<file path="src/rtl/ascon_bdi_sequencer.sv">
// Steers a flat 32-bit word stream into the Ascon key/bdi ports, tagging segments and eot/eoi.
// Define ASCON_SEQ_HASH_EN to build the hash path (cmd_hash_i); otherwise hash is ignored.
module ascon_bdi_sequencer #(
    parameter int unsigned LEN_W     = 16,
    parameter int unsigned KEY_WORDS = 4
) (
    input  logic             clk_i,
    input  logic             rst_i,
    input  logic             cmd_valid_i,
    output logic             cmd_ready_o,
    input  logic             cmd_new_key_i,
    input  logic             cmd_decrypt_i,
    input  logic             cmd_hash_i,
    input  logic [LEN_W-1:0] cmd_ad_words_i,
    input  logic [LEN_W-1:0] cmd_msg_words_i,
    input  logic [31:0]      din_i,
    input  logic             din_valid_i,
    output logic             din_ready_o,
    output logic [31:0]      key_o,
    output logic             key_valid_o,
    input  logic             key_ready_i,
    output logic [31:0]      bdi_o,
    output logic             bdi_valid_o,
    input  logic             bdi_ready_i,
    output logic [3:0]       bdi_type_o,
    output logic             bdi_eot_o,
    output logic             bdi_eoi_o,
    output logic             decrypt_o,
    output logic             hash_o,
    output logic             busy_o,
    output logic             done_o
);

    localparam logic [3:0] D_NULL  = 4'h0;
    localparam logic [3:0] D_AD    = 4'h1;
    localparam logic [3:0] D_PTCT  = 4'h4;
    localparam logic [3:0] D_HASH  = 4'h7;
    localparam logic [3:0] D_TAG   = 4'h8;
    localparam logic [3:0] D_NONCE = 4'hD;

    localparam logic [LEN_W-1:0] KEY_LEN = LEN_W'(KEY_WORDS);
    localparam logic [LEN_W-1:0] ONE     = LEN_W'(1);

    typedef enum logic [2:0] {
        S_IDLE, S_KEY, S_NONCE, S_AD, S_MSG, S_TAG, S_DONE
    } state_t;

    state_t           state, state_nxt, last_seg;
    logic [LEN_W-1:0] cnt, cnt_nxt;
    logic [LEN_W-1:0] ad_len, ad_nxt;
    logic [LEN_W-1:0] msg_len, msg_nxt;
    logic             dec, dec_nxt;
    logic             hash_q, hash_nxt, cmd_hash;
    logic             in_key, in_data, hs;
    logic [3:0]       type_nxt;
    logic             eot_nxt, eoi_nxt;

    // Words in the segment that state s streams.
    function automatic logic [LEN_W-1:0] seg_len(input state_t s, input logic [LEN_W-1:0] ad,
                                                 input logic [LEN_W-1:0] msg);
        case (s)
            S_KEY, S_NONCE, S_TAG: seg_len = KEY_LEN;
            S_AD:                  seg_len = ad;
            S_MSG:                 seg_len = msg;
            default:               seg_len = '0;
        endcase
    endfunction

    // Next non-empty segment after s.
    function automatic state_t next_seg(input state_t s, input logic [LEN_W-1:0] ad,
                                        input logic [LEN_W-1:0] msg, input logic to_tag);
        state_t after_msg;
        after_msg = to_tag ? S_TAG : S_DONE;
        case (s)
            S_KEY:   next_seg = S_NONCE;
            S_NONCE: next_seg = (ad != '0) ? S_AD : (msg != '0) ? S_MSG : after_msg;
            S_AD:    next_seg = (msg != '0) ? S_MSG : after_msg;
            S_MSG:   next_seg = after_msg;
            default: next_seg = S_DONE;
        endcase
    endfunction

    // Zero-latency pass-through of the word stream.
    assign in_key      = (state == S_KEY);
    assign in_data     = (state inside {S_NONCE, S_AD, S_MSG, S_TAG});
    assign key_o       = din_i;
    assign bdi_o       = din_i;
    assign key_valid_o = in_key && din_valid_i;
    assign bdi_valid_o = in_data && din_valid_i;
    assign din_ready_o = (in_key && key_ready_i) || (in_data && bdi_ready_i);
    assign hs          = (key_valid_o && key_ready_i) || (bdi_valid_o && bdi_ready_i);

`ifdef ASCON_SEQ_HASH_EN
    assign cmd_hash = cmd_hash_i;

    always_ff @(posedge clk_i or posedge rst_i) begin
        if (rst_i) begin
            hash_q <= 1'b0;
            hash_o <= 1'b0;
        end else begin
            hash_q <= hash_nxt;
            hash_o <= (state_nxt != S_IDLE) && hash_nxt;
        end
    end
`else
    logic unused_hash;
    assign unused_hash = cmd_hash_i;
    assign cmd_hash    = 1'b0;
    assign hash_q      = 1'b0;
    assign hash_o      = 1'b0;
`endif

    always_comb begin
        state_nxt = state;
        cnt_nxt   = cnt;
        ad_nxt    = ad_len;
        msg_nxt   = msg_len;
        dec_nxt   = dec;
        hash_nxt  = hash_q;
        case (state)
            S_IDLE: begin
                if (cmd_valid_i) begin
                    ad_nxt   = cmd_ad_words_i;
                    msg_nxt  = cmd_msg_words_i;
                    dec_nxt  = cmd_decrypt_i;
                    hash_nxt = cmd_hash;
                    if (cmd_hash)
                        state_nxt = (cmd_msg_words_i != '0) ? S_MSG : S_DONE;
                    else
                        state_nxt = cmd_new_key_i ? S_KEY : S_NONCE;
                    cnt_nxt = seg_len(state_nxt, ad_nxt, msg_nxt);
                end
            end
            S_DONE: begin
                state_nxt = S_IDLE;
                cnt_nxt   = '0;
            end
            default: begin
                if (hs) begin
                    if (cnt == ONE) begin
                        state_nxt = next_seg(state, ad_len, msg_len, dec && !hash_q);
                        cnt_nxt   = seg_len(state_nxt, ad_len, msg_len);
                    end else begin
                        cnt_nxt = cnt - ONE;
                    end
                end
            end
        endcase

        // Tag the word that will be presented next cycle.
        last_seg = (hash_nxt || msg_nxt != '0) ? S_MSG : (ad_nxt != '0) ? S_AD : S_NONCE;
        eot_nxt  = (state_nxt inside {S_NONCE, S_AD, S_MSG, S_TAG}) && (cnt_nxt == ONE);
        eoi_nxt  = eot_nxt && (state_nxt == last_seg);
        case (state_nxt)
            S_NONCE: type_nxt = D_NONCE;
            S_AD:    type_nxt = D_AD;
            S_MSG:   type_nxt = hash_nxt ? D_HASH : D_PTCT;
            S_TAG:   type_nxt = D_TAG;
            default: type_nxt = D_NULL;
        endcase
    end

    always_ff @(posedge clk_i or posedge rst_i) begin
        if (rst_i) begin
            state       <= S_IDLE;
            cnt         <= '0;
            ad_len      <= '0;
            msg_len     <= '0;
            dec         <= 1'b0;
            cmd_ready_o <= 1'b1;
            busy_o      <= 1'b0;
            done_o      <= 1'b0;
            decrypt_o   <= 1'b0;
            bdi_type_o  <= D_NULL;
            bdi_eot_o   <= 1'b0;
            bdi_eoi_o   <= 1'b0;
        end else begin
            state       <= state_nxt;
            cnt         <= cnt_nxt;
            ad_len      <= ad_nxt;
            msg_len     <= msg_nxt;
            dec         <= dec_nxt;
            cmd_ready_o <= (state_nxt == S_IDLE);
            busy_o      <= (state_nxt != S_IDLE);
            done_o      <= (state_nxt == S_DONE);
            decrypt_o   <= (state_nxt != S_IDLE) && dec_nxt;
            bdi_type_o  <= type_nxt;
            bdi_eot_o   <= eot_nxt;
            bdi_eoi_o   <= eoi_nxt;
        end
    end

endmodule

</file>
<file path="config.mk">
export PLATFORM = ihp-sg13g2
export DESIGN_NAME = ascon_bdi_sequencer
export DESIGN_NICKNAME = d
export VERILOG_FILES = /design/src/rtl/ascon_bdi_sequencer.sv
export SDC_FILE = /design/constraint.sdc
export NUM_CORES = 1
export LEC_CHECK = 0
export ABC_AREA = 1
export CORE_MARGIN = 25
export CORE_UTILIZATION = 44
export CTS_CLUSTER_DIAMETER = 200
export DETAILED_ROUTE_END_ITERATION = 16
export DONT_BUFFER_PORTS = 1
export PLACE_DENSITY_LB_ADDON = 0.3
export SYNTH_ARGS = -nofsm -noshare
export SYNTH_HDL_FRONTEND = slang
export SYNTH_SLANG_ARGS = --single-unit
</file>
<file path="constraint.sdc">
create_clock -name clk_i -period 2 [get_ports clk_i]
set_input_delay 0.2 -clock clk_i [delete_from_list [all_inputs] [get_ports clk_i]]
set_output_delay 0.2 -clock clk_i [all_outputs]
set_load 0.01 [all_outputs]
</file>
# After elaboration in Yosys (flattened, before gate mapping)
# Cells that the tools add are included.
# Widths: inputs -> output; s select.
[totals] wordCells=89 in_bits=73 out_inout_bits=78 reg_bits=62
[classes] add_sub_neg=1 n_reduce_logical=23 muxes=29 n_eq_ne=24
[op_table] operator="$mux 16" count=7
[op_table] operator="$pmux 16 s3" count=2
[op_table] operator="$reduce_bool 16->1" count=4
[op_table] operator="$eq 16x1->1 const B" count=2
[op_table] operator="$pmux 16 s2" count=1
[op_table] operator="$eq 3x3->1 const B" count=10
[op_table] operator="$mux 3" count=10
[op_table] operator="$eq 3x2->1 const B" count=8
[op_table] operator="$pmux 4 s4" count=1
[op_table] operator="$sub 16x1->16 const B" count=1
[op_table] operator="$pmux 3 s4" count=1
[op_table] operator="$eq 3x1->1 const B" count=3
[op_table] operator="$logic_and 1x1->1" count=9
[op_table] operator="$reduce_bool 4->1" count=2
[op_table] operator="$logic_not 3->1" count=2
[op_table] operator="$mux 2" count=3
[op_table] operator="$pmux 3 s2" count=1
[op_table] operator="$reduce_or 3->1" count=2
[op_table] operator="$eq 3x3->1" count=1
[op_table] operator="$mux 1" count=3
[op_table] operator="$reduce_bool 3->1" count=1
[op_table] operator="$logic_or 1x1->1" count=2
[op_table] operator="$reduce_or 2->1" count=1

# Longest topological paths before layout
# Gate-level depths: netlist of the first run.
[logic_depth] word_depth=16 depth_mapped=20 mapped_depth_nobuf=19

# Least setup slack after synthesis of the first run
# No wires, ideal clock.
[synth_timing] path_type="reg-to-reg" startpoint="reg state[2]" endpoint="reg bdi_eoi_o" required_ns=1.881 arrival_ns=1.433 n_path_buf=2 synth_period_minus_slack_ns=1.552 path_stages_with_launch=18 setup_slack_ns=0.448 setup_ns=0.119 path_cell_list="dfrbpq_1 buf_8 xor2_1 nand2_1 nand2_2 nand2_2 nor2_2 buf_8 nand4_1 nand2_1 nand3_1 nand2_1 nand3_1 nor2_2 nand2_2 nor2_2 nand2_2 nor2b_2"
[synth_between] elab_chain_cells=14 elab_cells_between_ends=46 classes_between="eq/ne (17); mux (16); reduce/logical (13)"
[synth_lines] element="from (decl)" line_no="48" source="state_t state, state_nxt, last_seg;"
[synth_lines] element="from (signal assigned)" line_no="178" source="state <= state_nxt;"
[synth_lines] element="$eq 3x3->1 (tied with other cells)" line_no="74, 85"
[synth_lines] element="$pmux 3 s4" line_no="74" source="case (s)"
[synth_lines] element="$mux 3" line_no="140" source="if (cnt == ONE) begin"
[synth_lines] element="$mux 3" line_no="139" source="if (hs) begin"
[synth_lines] element="$mux 3" line_no="120" source="case (state)"
[synth_lines] element="$eq 3x1->1 (tied with other cells)" line_no="61" source="case (s)"
[synth_lines] element="$reduce_or 3->1" line_no="61"
[synth_lines] element="$pmux 16 s3" line_no="61"
[synth_lines] element="$mux 16" line_no="140"
[synth_lines] element="$mux 16" line_no="139"
[synth_lines] element="$pmux 16 s2" line_no="120"
[synth_lines] element="$eq 16x1->1" line_no="152" source="eot_nxt = (state_nxt inside {S_NONCE, S_AD, S_MSG, S_TAG}) && (cnt_nxt == ONE);"
[synth_lines] element="$logic_and 1x1->1" line_no="152"
[synth_lines] element="$logic_and 1x1->1 *" line_no="153" source="eoi_nxt = eot_nxt && (state_nxt == last_seg);"
[synth_lines] element="net eoi_nxt" line_no="56" source="logic eot_nxt, eoi_nxt;"
[synth_lines] element="to (signal assigned)" line_no="189" source="bdi_eoi_o <= eoi_nxt;"
[synth_lines] element="to (decl)" line_no="27" source="output logic bdi_eoi_o,"
# Mark *: on every way through the listed nets, which the timed path passes. The rest lies on a longest branch. The select of a mux whose other input is x is not followed.

# Worst setup path in the final report of the first run
[layout_timing] startpoint="reg state[0]" endpoint="reg bdi_eoi_o"
[layout_between] elab_cells_between_ends=46 classes_between="eq/ne (17); mux (16); reduce/logical (13)"
[layout_lines] element="$logic_not 3->1" line_no="120"
[layout_lines] element="$mux 16" line_no="120"
[layout_lines] element="net ad_nxt[6]" line_no="50" source="logic [LEN_W-1:0] ad_len, ad_nxt;"
[layout_lines] element="$reduce_bool 16->1" line_no="151" source="last_seg = (hash_nxt || msg_nxt != '0) ? S_MSG : (ad_nxt != '0) ? S_AD : S_NONCE;"
[layout_lines] element="$mux 1" line_no="151"
[layout_lines] element="$mux 3" line_no="151"
[layout_lines] element="$eq 3x3->1" line_no="153"
[layout_lines] element="$logic_and 1x1->1" line_no="153"
[layout_lines] element="net eoi_nxt" line_no="56"
# The timed path passes the listed nets, and every way through them passes these cells. The select of a mux whose other input is x is not followed.

==> results of run 1 <==
==> synth_stat cells, drive strengths merged, types with 2 or more instances <==
| master | instances |
|---|---|
| a21oi | 21 |
| and2 | 2 |
| and4 | 2 |
| buf | 81 |
| dfrbpq | 61 |
| inv | 47 |
| mux2 | 24 |
| nand2 | 155 |
| nand2b | 5 |
| nand3 | 26 |
| nor2 | 65 |
| nor2b | 6 |
| nor3 | 12 |
| nor4 | 9 |
| o21ai | 12 |
| xnor2 | 8 |
==> worst paths after layout <==
path | endpoint | depth (start not counted)
hold reg to reg | cnt[7] | 2
setup / recovery | bdi_eoi_o | 12
setup reg to reg | bdi_eoi_o | 12
min in group asynchronous | state[2] | 1
max in group asynchronous | cnt[9] | 3
hold / removal | msg_len[3] | 2
==> placed cells by master (no fill, tap or decap), types with 2 or more instances in the layout <==
master / instances
nand2_1: 141
dfrbpq_1: 59
nor2_1: 50
inv_1: 45
buf_1: 30
dlygate4sd3_1: 29
nand3_1: 26
mux2_1: 24
a21oi_1: 19
buf_8: 19
nor2_2: 15
nand2_2: 14
nor3_1: 12
o21ai_1: 12
nor4_1: 9
xnor2_1: 8
buf_2: 6
inv_2: 5
nor2b_1: 5
nand2b_1: 5
and2_1: 2
a21oi_2: 2
and4_1: 2
tielo: 2
dfrbpq_2: 2
==> metal layers <==
| metal | routed length [um] | part of all wire (%) | vias up |
|---|---|---|---|
| Metal5 | 0 | 0 | - |
| Metal4 | 375 | 2.7 | 0 |
| Metal3 | 5840 | 42 | 65 |
| Metal2 | 7810 | 56 | 1410 |
| Metal1 | - | - | 1704 |
==> stage by stage <==
stage	area [um2]	util, %	power, W
3_5_place_dp	6760	43.0	0.00164
4_1_cts	7520	47.7	0.00262
2_1_floorplan	7110	-	0.00168
3_3_place_gp	6760	43.0	0.00164
6_report	7710	48.9	0.00261
5_1_grt	7710	48.9	0.00268
==> state kept, by name, indices dropped and copies added (netlist names) <==
| signal | flops |
|---|---|
| ad_len | 16 |
| msg_len | 16 |
| busy_o | 1 |
| cnt | 16 |
| cmd_ready_o | 1 |
| state | 3 |
| done_o | 1 |
| dec | 1 |
| bdi_eoi_o | 1 |
| bdi_type_o | 3 |
| bdi_eot_o | 1 |
| decrypt_o | 1 |
==> cell families after synthesis <==
kind of cell / Yosys count
xor+xnor: 9
simple gates: 285
compound gates: 33
flops: 61
mux: 24
buf+inv: 128
other cells: 1
==> final cells by class <==
class | count | area [um2] | area share, %
flip-flops and latches | 61 | 2990 | 38.8
multi-input cells | 351 | 3210 | 41.7
repair buffers | 68 | 816 | 10.6
inverters | 47 | 265 | 3.44
clock buffers | 17 | 392 | 5.09
tie cells | 2 | 14.5 | 0.188
clock inverters | 3 | 16.3 | 0.212
==> power by group through the flow <==
stage | clock network (W) | registers (W) | logic, W
6_report | 0.000946 | 0.00160 | 0.0000616
5_1_grt | 0.00101 | 0.00160 | 0.0000671
4_1_cts | 0.000964 | 0.00160 | 0.0000517
3_5_place_dp | 0 | 0.00162 | 0.0000262
3_3_place_gp | 0 | 0.00162 | 0.0000259
2_1_floorplan | 0 | 0.00162 | 0.0000600
==> repair_timing <==
item                                    4_1_cts  5_1_grt
setup buffers                                 0        6
hold buffers                                 21        8
endpoints found under the setup margin        0        2
gates resized for setup                       0        6
endpoints found under the hold margin        21        8
==> flow_summary.toml, run 1 <==
[route]
initialDrtViolationCount = 134
wl_um = 14000
drc = 0
ant_nets = 0
wire_per_inst_um = 25.6
dr.pass1.iters = 4
vias_per_cell = 5.79
vias = 3179

[critical_path]
path_buf_inv = 4
cp_data_required_time_ns = 2.21
rrSetupSlack_ns = 0.13
cp_common_cell = "buf_1"
cp-end-kind = "flip-flop"
reg2reg_from = "state[0]"
startpoint = "state[0]"
crit_family = "simple AND/OR/NAND/NOR gates"
critPathLaunchType = "flip-flop"
cp_slowest_cell = "or4_1"
cp_slowest_stage_delay_ns = 0.22
arrival_ns = 2.08
cp_cell_sequence = "nor2_2, nand3_1, buf_8, buf_2, buf_1, buf_1, mux2_1, or4_1, o21ai_1, xnor2_1, a21oi_1, nor2b_2"
path_class = "reg -> reg"
cp_max_fo = 8

[synthesis]
yosysSeqAreaShare_pct = 42.1
syn_inst = 541
synth_simple_gate_area_share_pct = 32.7
yosys_warnings = 1
netlist_area_um2 = 7110
synth_area_leaders = "dfrbpq_1 42%, nand2_1 15%, buf_1 7.3%"
synth_top_area_share_pct = 42.1
synthMuxAreaShare_pct = 6.13
synth_compound_area_share_pct = 4.37
synth_area_per_cell_um2 = 13.1
synth_comb_area_leader = "simple AND/OR/NAND/NOR gates"
ys_seq_elements = 61
synth.distinct_cells = 29
synth_top_area_cell = "dfrbpq_1"
synth_xor_area_share_pct = 1.84
ys.flop_type = "dfrbpq_1"

[cts]
root_buffer = "buf_4"
cts_tree = "built"
numCtsBuffers = 17
clk_latency_ns = 0.33
clock-sinks = 61
clkTransAtPathRegs_ns = 0.03
clock_path_buffers = 2
htreeDepth = 4

[pwr]
combPwrFrac_pct = 2.4
switchingPower_w = 0.000367
p_sw_share_pct = 14.0
power_leakage_nw = 537
intPower_w = 0.00224
powerDensity_nw_per_um2 = 339
ir_drop_v = 0.00796
clkPwrFrac_pct = 36.2
seq_power_share_pct = 61.4

[timing]
slew_viol_final = 0
max_freq_mhz = 535
worst_clock_skew_ns = 0.00470
drv_fanout = 1
setup_slack_ns = 0.131
fin_crit_ns = 1.87
worst_slew_pin_slew_ns = 0.313
relSlewSlack_pct = 87.5
setup_viol = 0
hold_viol = 0
holdWs_ns = 0.0193
fin_setup_tns_ns = 0
min_period_over_period_pct = 93.5

[floorplanning]
initial_core_util_pct = 45.1
chipWidth_um = 177
n_tap_cell = 0
rows = 33
dieHeight_um = 177
pin_count = 151
die_area_um2 = 31400
core_um2 = 15700

[placed_design]
port_buffers = 0
place_ws_ns = 0.0630
placed_cells = 494
place.gp.congestion = 0.494
dp_hpwl_um = 11300

[global_route]
grtUsagemetal2_pct = 15.6
busiest_layer = "Metal2"
grt_usage_pct = 6.14
grt-ovfl-total = 0
grt_pass1_wl_um = 21400
grt_max_degree = 17
metal4_usage_pct = 0.287
grtUsagemetal3_pct = 9.39
antenna_found_initial = 0
grt_pass1_vias = 3304

[layout]
fillCellCount = 962
final_cell_count_no_fill = 549
num_antenna_cells = 0
drive_gt1_share_pct = 11.8
layout.nets = 621
area_growth_pct = 8.45

[run]
max-cap-violations = 0

[worst_hold_path]
hp-start = "cmd_msg_words_i[3]"
hold_class = "in -> reg"

[outcome]
status = "finished with violations"
violations = "max-fanout violations"
Note: power is estimated with default switching activity, not from simulation.
==> run 2: changes to the inputs <==
- CORE_UTILIZATION: 44 -> 39
==> flow_summary.toml, run 2 (synthesis results as in run 1) <==
[outcome]
status = "finished with violations"
violations = "max-fanout violations"

[floorplanning]
rows = 35
core_um2 = 17800
n_tap_cell = 0
dieHeight_um = 185
pin_count = 151
chipWidth_um = 185
initial_core_util_pct = 40.0
die_area_um2 = 34200

[global_route]
grt_pass1_wl_um = 21100
antenna_found_initial = 0
grt_max_degree = 17
grt_usage_pct = 5.52
grt_pass1_vias = 3351
grt-ovfl-total = 0

[route]
wl_um = 13500
ant_nets = 0
initialDrtViolationCount = 122
wire_per_inst_um = 24.7
vias = 3190
dr.pass1.iters = 4
vias_per_cell = 5.83
drc = 0

[cts]
clk_latency_ns = 0.33
clock_path_buffers = 2
root_buffer = "buf_4"
clkTransAtPathRegs_ns = 0.03
numCtsBuffers = 17
clock-sinks = 61
cts_tree = "built"
htreeDepth = 4

[layout]
layout.cells.most_common = "nand2_1"
num_antenna_cells = 0
largestRegisters = "ad_len: 16 flops, cnt: 16 flops, msg_len: 16 flops"
fin_util_pct = 43.1
area_growth_pct = 7.81
drive_gt1_share_pct = 11.7
stdcell_area_um2 = 7660
final_cell_mix = "142 x nand2_1, 60 x dfrbpq_1, 51 x nor2_1"
layout.nets = 619

[run]
max-cap-violations = 0

[timing]
worst_slew_pin_slew_ns = 0.314
fin_crit_ns = 1.78
min_period_over_period_pct = 88.8
setup_viol = 0
rsz0062_at_grt = "no"
holdWs_ns = 0.0227
max_freq_mhz = 563
relSlewSlack_pct = 87.5
fin_setup_tns_ns = 0
hold_viol = 0
slew_viol_final = 0
drv_fanout = 1
worst_clock_skew_ns = 0.00563

[pwr]
switchingPower_w = 0.000370
p_total_w = 0.00261
clkPwrFrac_pct = 36.3
ir_drop_v = 0.0132
combPwrFrac_pct = 2.2
seq_power_share_pct = 61.4
power_leakage_nw = 673
intPower_w = 0.00224
powerDensity_nw_per_um2 = 341
p_sw_share_pct = 14.2

[placed_design]
dp_hpwl_um = 11200
placed_area_um2 = 6770
port_buffers = 0
place.gp.congestion = 0.506

[critical_path]
cp-end-kind = "flip-flop"
cp_data_required_time_ns = 2.21
arrival_ns = 1.98
critPathLaunchType = "flip-flop"
cp_max_fo = 5
path_class = "reg -> reg"

[worst_hold_path]
hold_class = "in -> reg"
[run 2: layout make-up]
class	count	area (um2)
sequential	61	2990
inverter	47	265
clock buffer	17	392
clock inverter	3	16.3
fill	1085	10100
timing repair buffer	66	766
tie	2	14.5
multi-input combinational	351	3220
[run 2: worst paths after layout]
kind	startpoint	to	slack [ns]	cells after the start
max	state[2]	bdi_eoi_o	0.22	17
min	cmd_ad_words_i[9]	ad_len[9]	0.02	1
max reg2reg	state[2]	bdi_eoi_o	0.22	17
min reg2reg	cnt[7]	cnt[7]	0.33	2
max in group asynchronous	rst_i	ad_len[4]	1.33	3
min in group asynchronous	rst_i	ad_len[14]	0.15	1
[run 2: timing repair]
item / 4_1_cts / 5_1_grt
resized for setup: 0 / 7
hold endpoints to repair: 17 / 9
setup endpoints to repair: 0 / 2
hold buffers: 17 / 9
setup buffers: 0 / 4
[run 2: worst max-delay path, cell delays in order, from the launching register on]
cell	delay, ns
dfrbpq_1	0.23
xor2_1	0.16
nand2_1	0.09
nand2_2	0.07
nand2_2	0.08
buf_1	0.13
nor2_2	0.08
nand3_1	0.12
nor2_1	0.10
xnor2_1	0.10
nand2_1	0.06
nand2_1	0.04
nand2_2	0.06
nor2_2	0.06
nand2_1	0.08
nor2_2	0.07
nand2_2	0.06
nor2b_2	0.04
[run 2: per-stage QoR]
step	instances	worst slack [ns]
detailed placement	497	0.152
floorplan	542	0.448
finish	547	0.225
global placement	497	0.161
CTS	534	0.116
global route	547	0.00278
[run 2: power by group through the flow]
stage	combinational (W)	clock (W)	sequential, W
floorplan	0.0000600	0	0.00162
global placement	0.0000262	0	0.00162
detailed placement	0.0000267	0	0.00162
CTS	0.0000479	0.000969	0.00160
global route	0.0000634	0.00103	0.00160
finish	0.0000584	0.000949	0.00160
[run 2: routing by layer]
| metal | share of wire (%) | GRT usage [%] | wire (um) | up-vias |
|---|---|---|---|---|
| Metal1 | - | - | - | 1699 |
| Metal2 | 48 | 12.0 | 6530 | 1439 |
| Metal3 | 50 | 10.1 | 6810 | 52 |
| Metal4 | 1.3 | 0.251 | 178 | 0 |
| Metal5 | 0 | 0 | 0 | - |
==> run 3: changes to the inputs <==
==> constraint.sdc (replaced) <==
create_clock -name clk_i -period 2 [get_ports clk_i]
set_input_delay 0.1 -clock clk_i [delete_from_list [all_inputs] [get_ports clk_i]]
set_output_delay 0.1 -clock clk_i [all_outputs]
set_load 0.01 [all_outputs]
==> flow_summary.toml, run 3 (synthesis results as in run 1) <==
[global_route]
grt-ovfl-total = 0
grt_usage_pct = 5.80
grt_pass1_vias = 3365
grt_max_degree = 17
antenna_found_initial = 0
grt_pass1_wl_um = 22100

[worst_hold_path]
hp-start = "cmd_valid_i"
hold_end = "cnt[3]"
hold_class = "in -> reg"
hold_depth = 3

[placed_design]
place_ws_ns = 0.112
port_buffers = 0
dp_hpwl_um = 11200
place.gp.congestion = 0.509

[timing]
hold_viol = 0
fin_crit_ns = 1.84
setup_slack_ns = 0.161
max_freq_mhz = 544
drv_fanout = 1
fin_setup_tns_ns = 0
rsz0062_at_grt = "no"
worst_clock_skew_ns = 0.00632
setup_viol = 0
min_period_over_period_pct = 92.0
worst_slew_pin_slew_ns = 0.301
slew_viol_final = 0
relSlewSlack_pct = 88.0

[floorplanning]
pin_count = 151
chipWidth_um = 185
n_tap_cell = 0
die_area_um2 = 34200
core_um2 = 17800
initial_core_util_pct = 40.0
rows = 35
dieHeight_um = 185

[critical_path]
path_class = "reg -> reg"
cp_max_fo = 8
critPathLaunchType = "flip-flop"
rrSetupSlack_ns = 0.16
r2r_cells = 11
cp_data_required_time_ns = 2.21
reg2reg_from = "state[0]"
startpoint = "state[0]"
arrival_ns = 2.05
cp-end-kind = "flip-flop"
r2r_end = "bdi_eoi_o"

[layout]
fin_util_pct = 44.1
area_growth_pct = 10.3
num_antenna_cells = 0
final_cell_mix = "137 x nand2_1, 58 x dfrbpq_1, 51 x nor2_1"
fillCellCount = 1122
drive_gt1_share_pct = 12.7
layout.nets = 629
largestRegisters = "ad_len: 16 flops, cnt: 16 flops, msg_len: 16 flops"
layout.cells.most_common = "nand2_1"

[cts]
numCtsBuffers = 17
cts_tree = "built"
clkTransAtPathRegs_ns = 0.03
htreeDepth = 4
root_buffer = "buf_4"
clock-sinks = 61
clk_latency_ns = 0.33
clock_path_buffers = 2

[route]
initialDrtViolationCount = 141
drc = 0
wire_per_inst_um = 25.2
vias = 3213
ant_nets = 0
wl_um = 14000
vias_per_cell = 5.77
dr.pass1.iters = 4

[pwr]
p_total_w = 0.00263
powerDensity_nw_per_um2 = 336
power_leakage_nw = 657
ir_drop_v = 0.00735

[outcome]
violations = "max-fanout violations"
status = "finished with violations"

[run]
max-cap-violations = 0
run 3: changes by cell type in the layout (fill, tap and decap cells not counted), sizes merged:
cell / change
buf: +1
dlygate4sd3: +9
run 3: how the worst max path moves through the flow:
stage	slack (ns)	to	cells after the start
3_3_place_gp	0.13	bdi_eoi_o	17
4_1_cts	0.09	bdi_eoi_o	17
5_1_grt	0.007	bdi_eoi_o	11
6_report	0.16	bdi_eoi_o	11
2_1_floorplan	0.45	bdi_eoi_o	17
3_5_place_dp	0.11	bdi_eoi_o	17
run 3: what timing repair did:
item / in CTS / in global routing
resized for setup: 0 / 14
setup buffers: 0 / 7
setup endpoints to repair: 0 / 2
hold buffers: 35 / 0
endpoints found under the hold margin: 37 / 0
run 3: per-stage QoR:
stage / hold slack, ns / cells / instance area (um2)
after floorplan: 0.222 / 542 / 7110
after global placement: 0.200 / 495 / 6760
after detailed placement: 0.200 / 495 / 6760
after CTS: 0.00421 / 550 / 7740
after global routing: 0.00578 / 557 / 7830
final: 0.0183 / 557 / 7830
run 3: per-layer routing:
layer   track usage, %  wire (um)
Metal2            13.5       6890
Metal5               0          0
Metal4           0.251        484
Metal3            9.87       6680
run 3: worst max-delay path: stages, from the launching register on:
cell,delay [ns]
dfrbpq_2,0.21
nor2_2,0.11
nand3_1,0.12
buf_8,0.12
buf_1,0.16
mux2_1,0.18
nor4_1,0.17
nand3_1,0.14
o21ai_1,0.23
xnor2_1,0.11
a21oi_1,0.07
nor2b_2,0.10
run 3: power breakdown:
| group | switching, W | internal (W) |
|---|---|---|
| combinational | 0.0000278 | 0.0000420 |
| sequential | 0.00000102 | 0.00160 |
| clock | 0.000349 | 0.000606 |
run 3: layout make-up:
class	count	area [um2]	area share (%)
clock buffers	17	392	5.00
clock inverters	3	16.3	0.208
inverters	47	265	3.38
multi-input cells	351	3230	41.2
flip-flops and latches	61	2990	38.2
tie cells	2	14.5	0.185
repair buffers	76	922	11.8
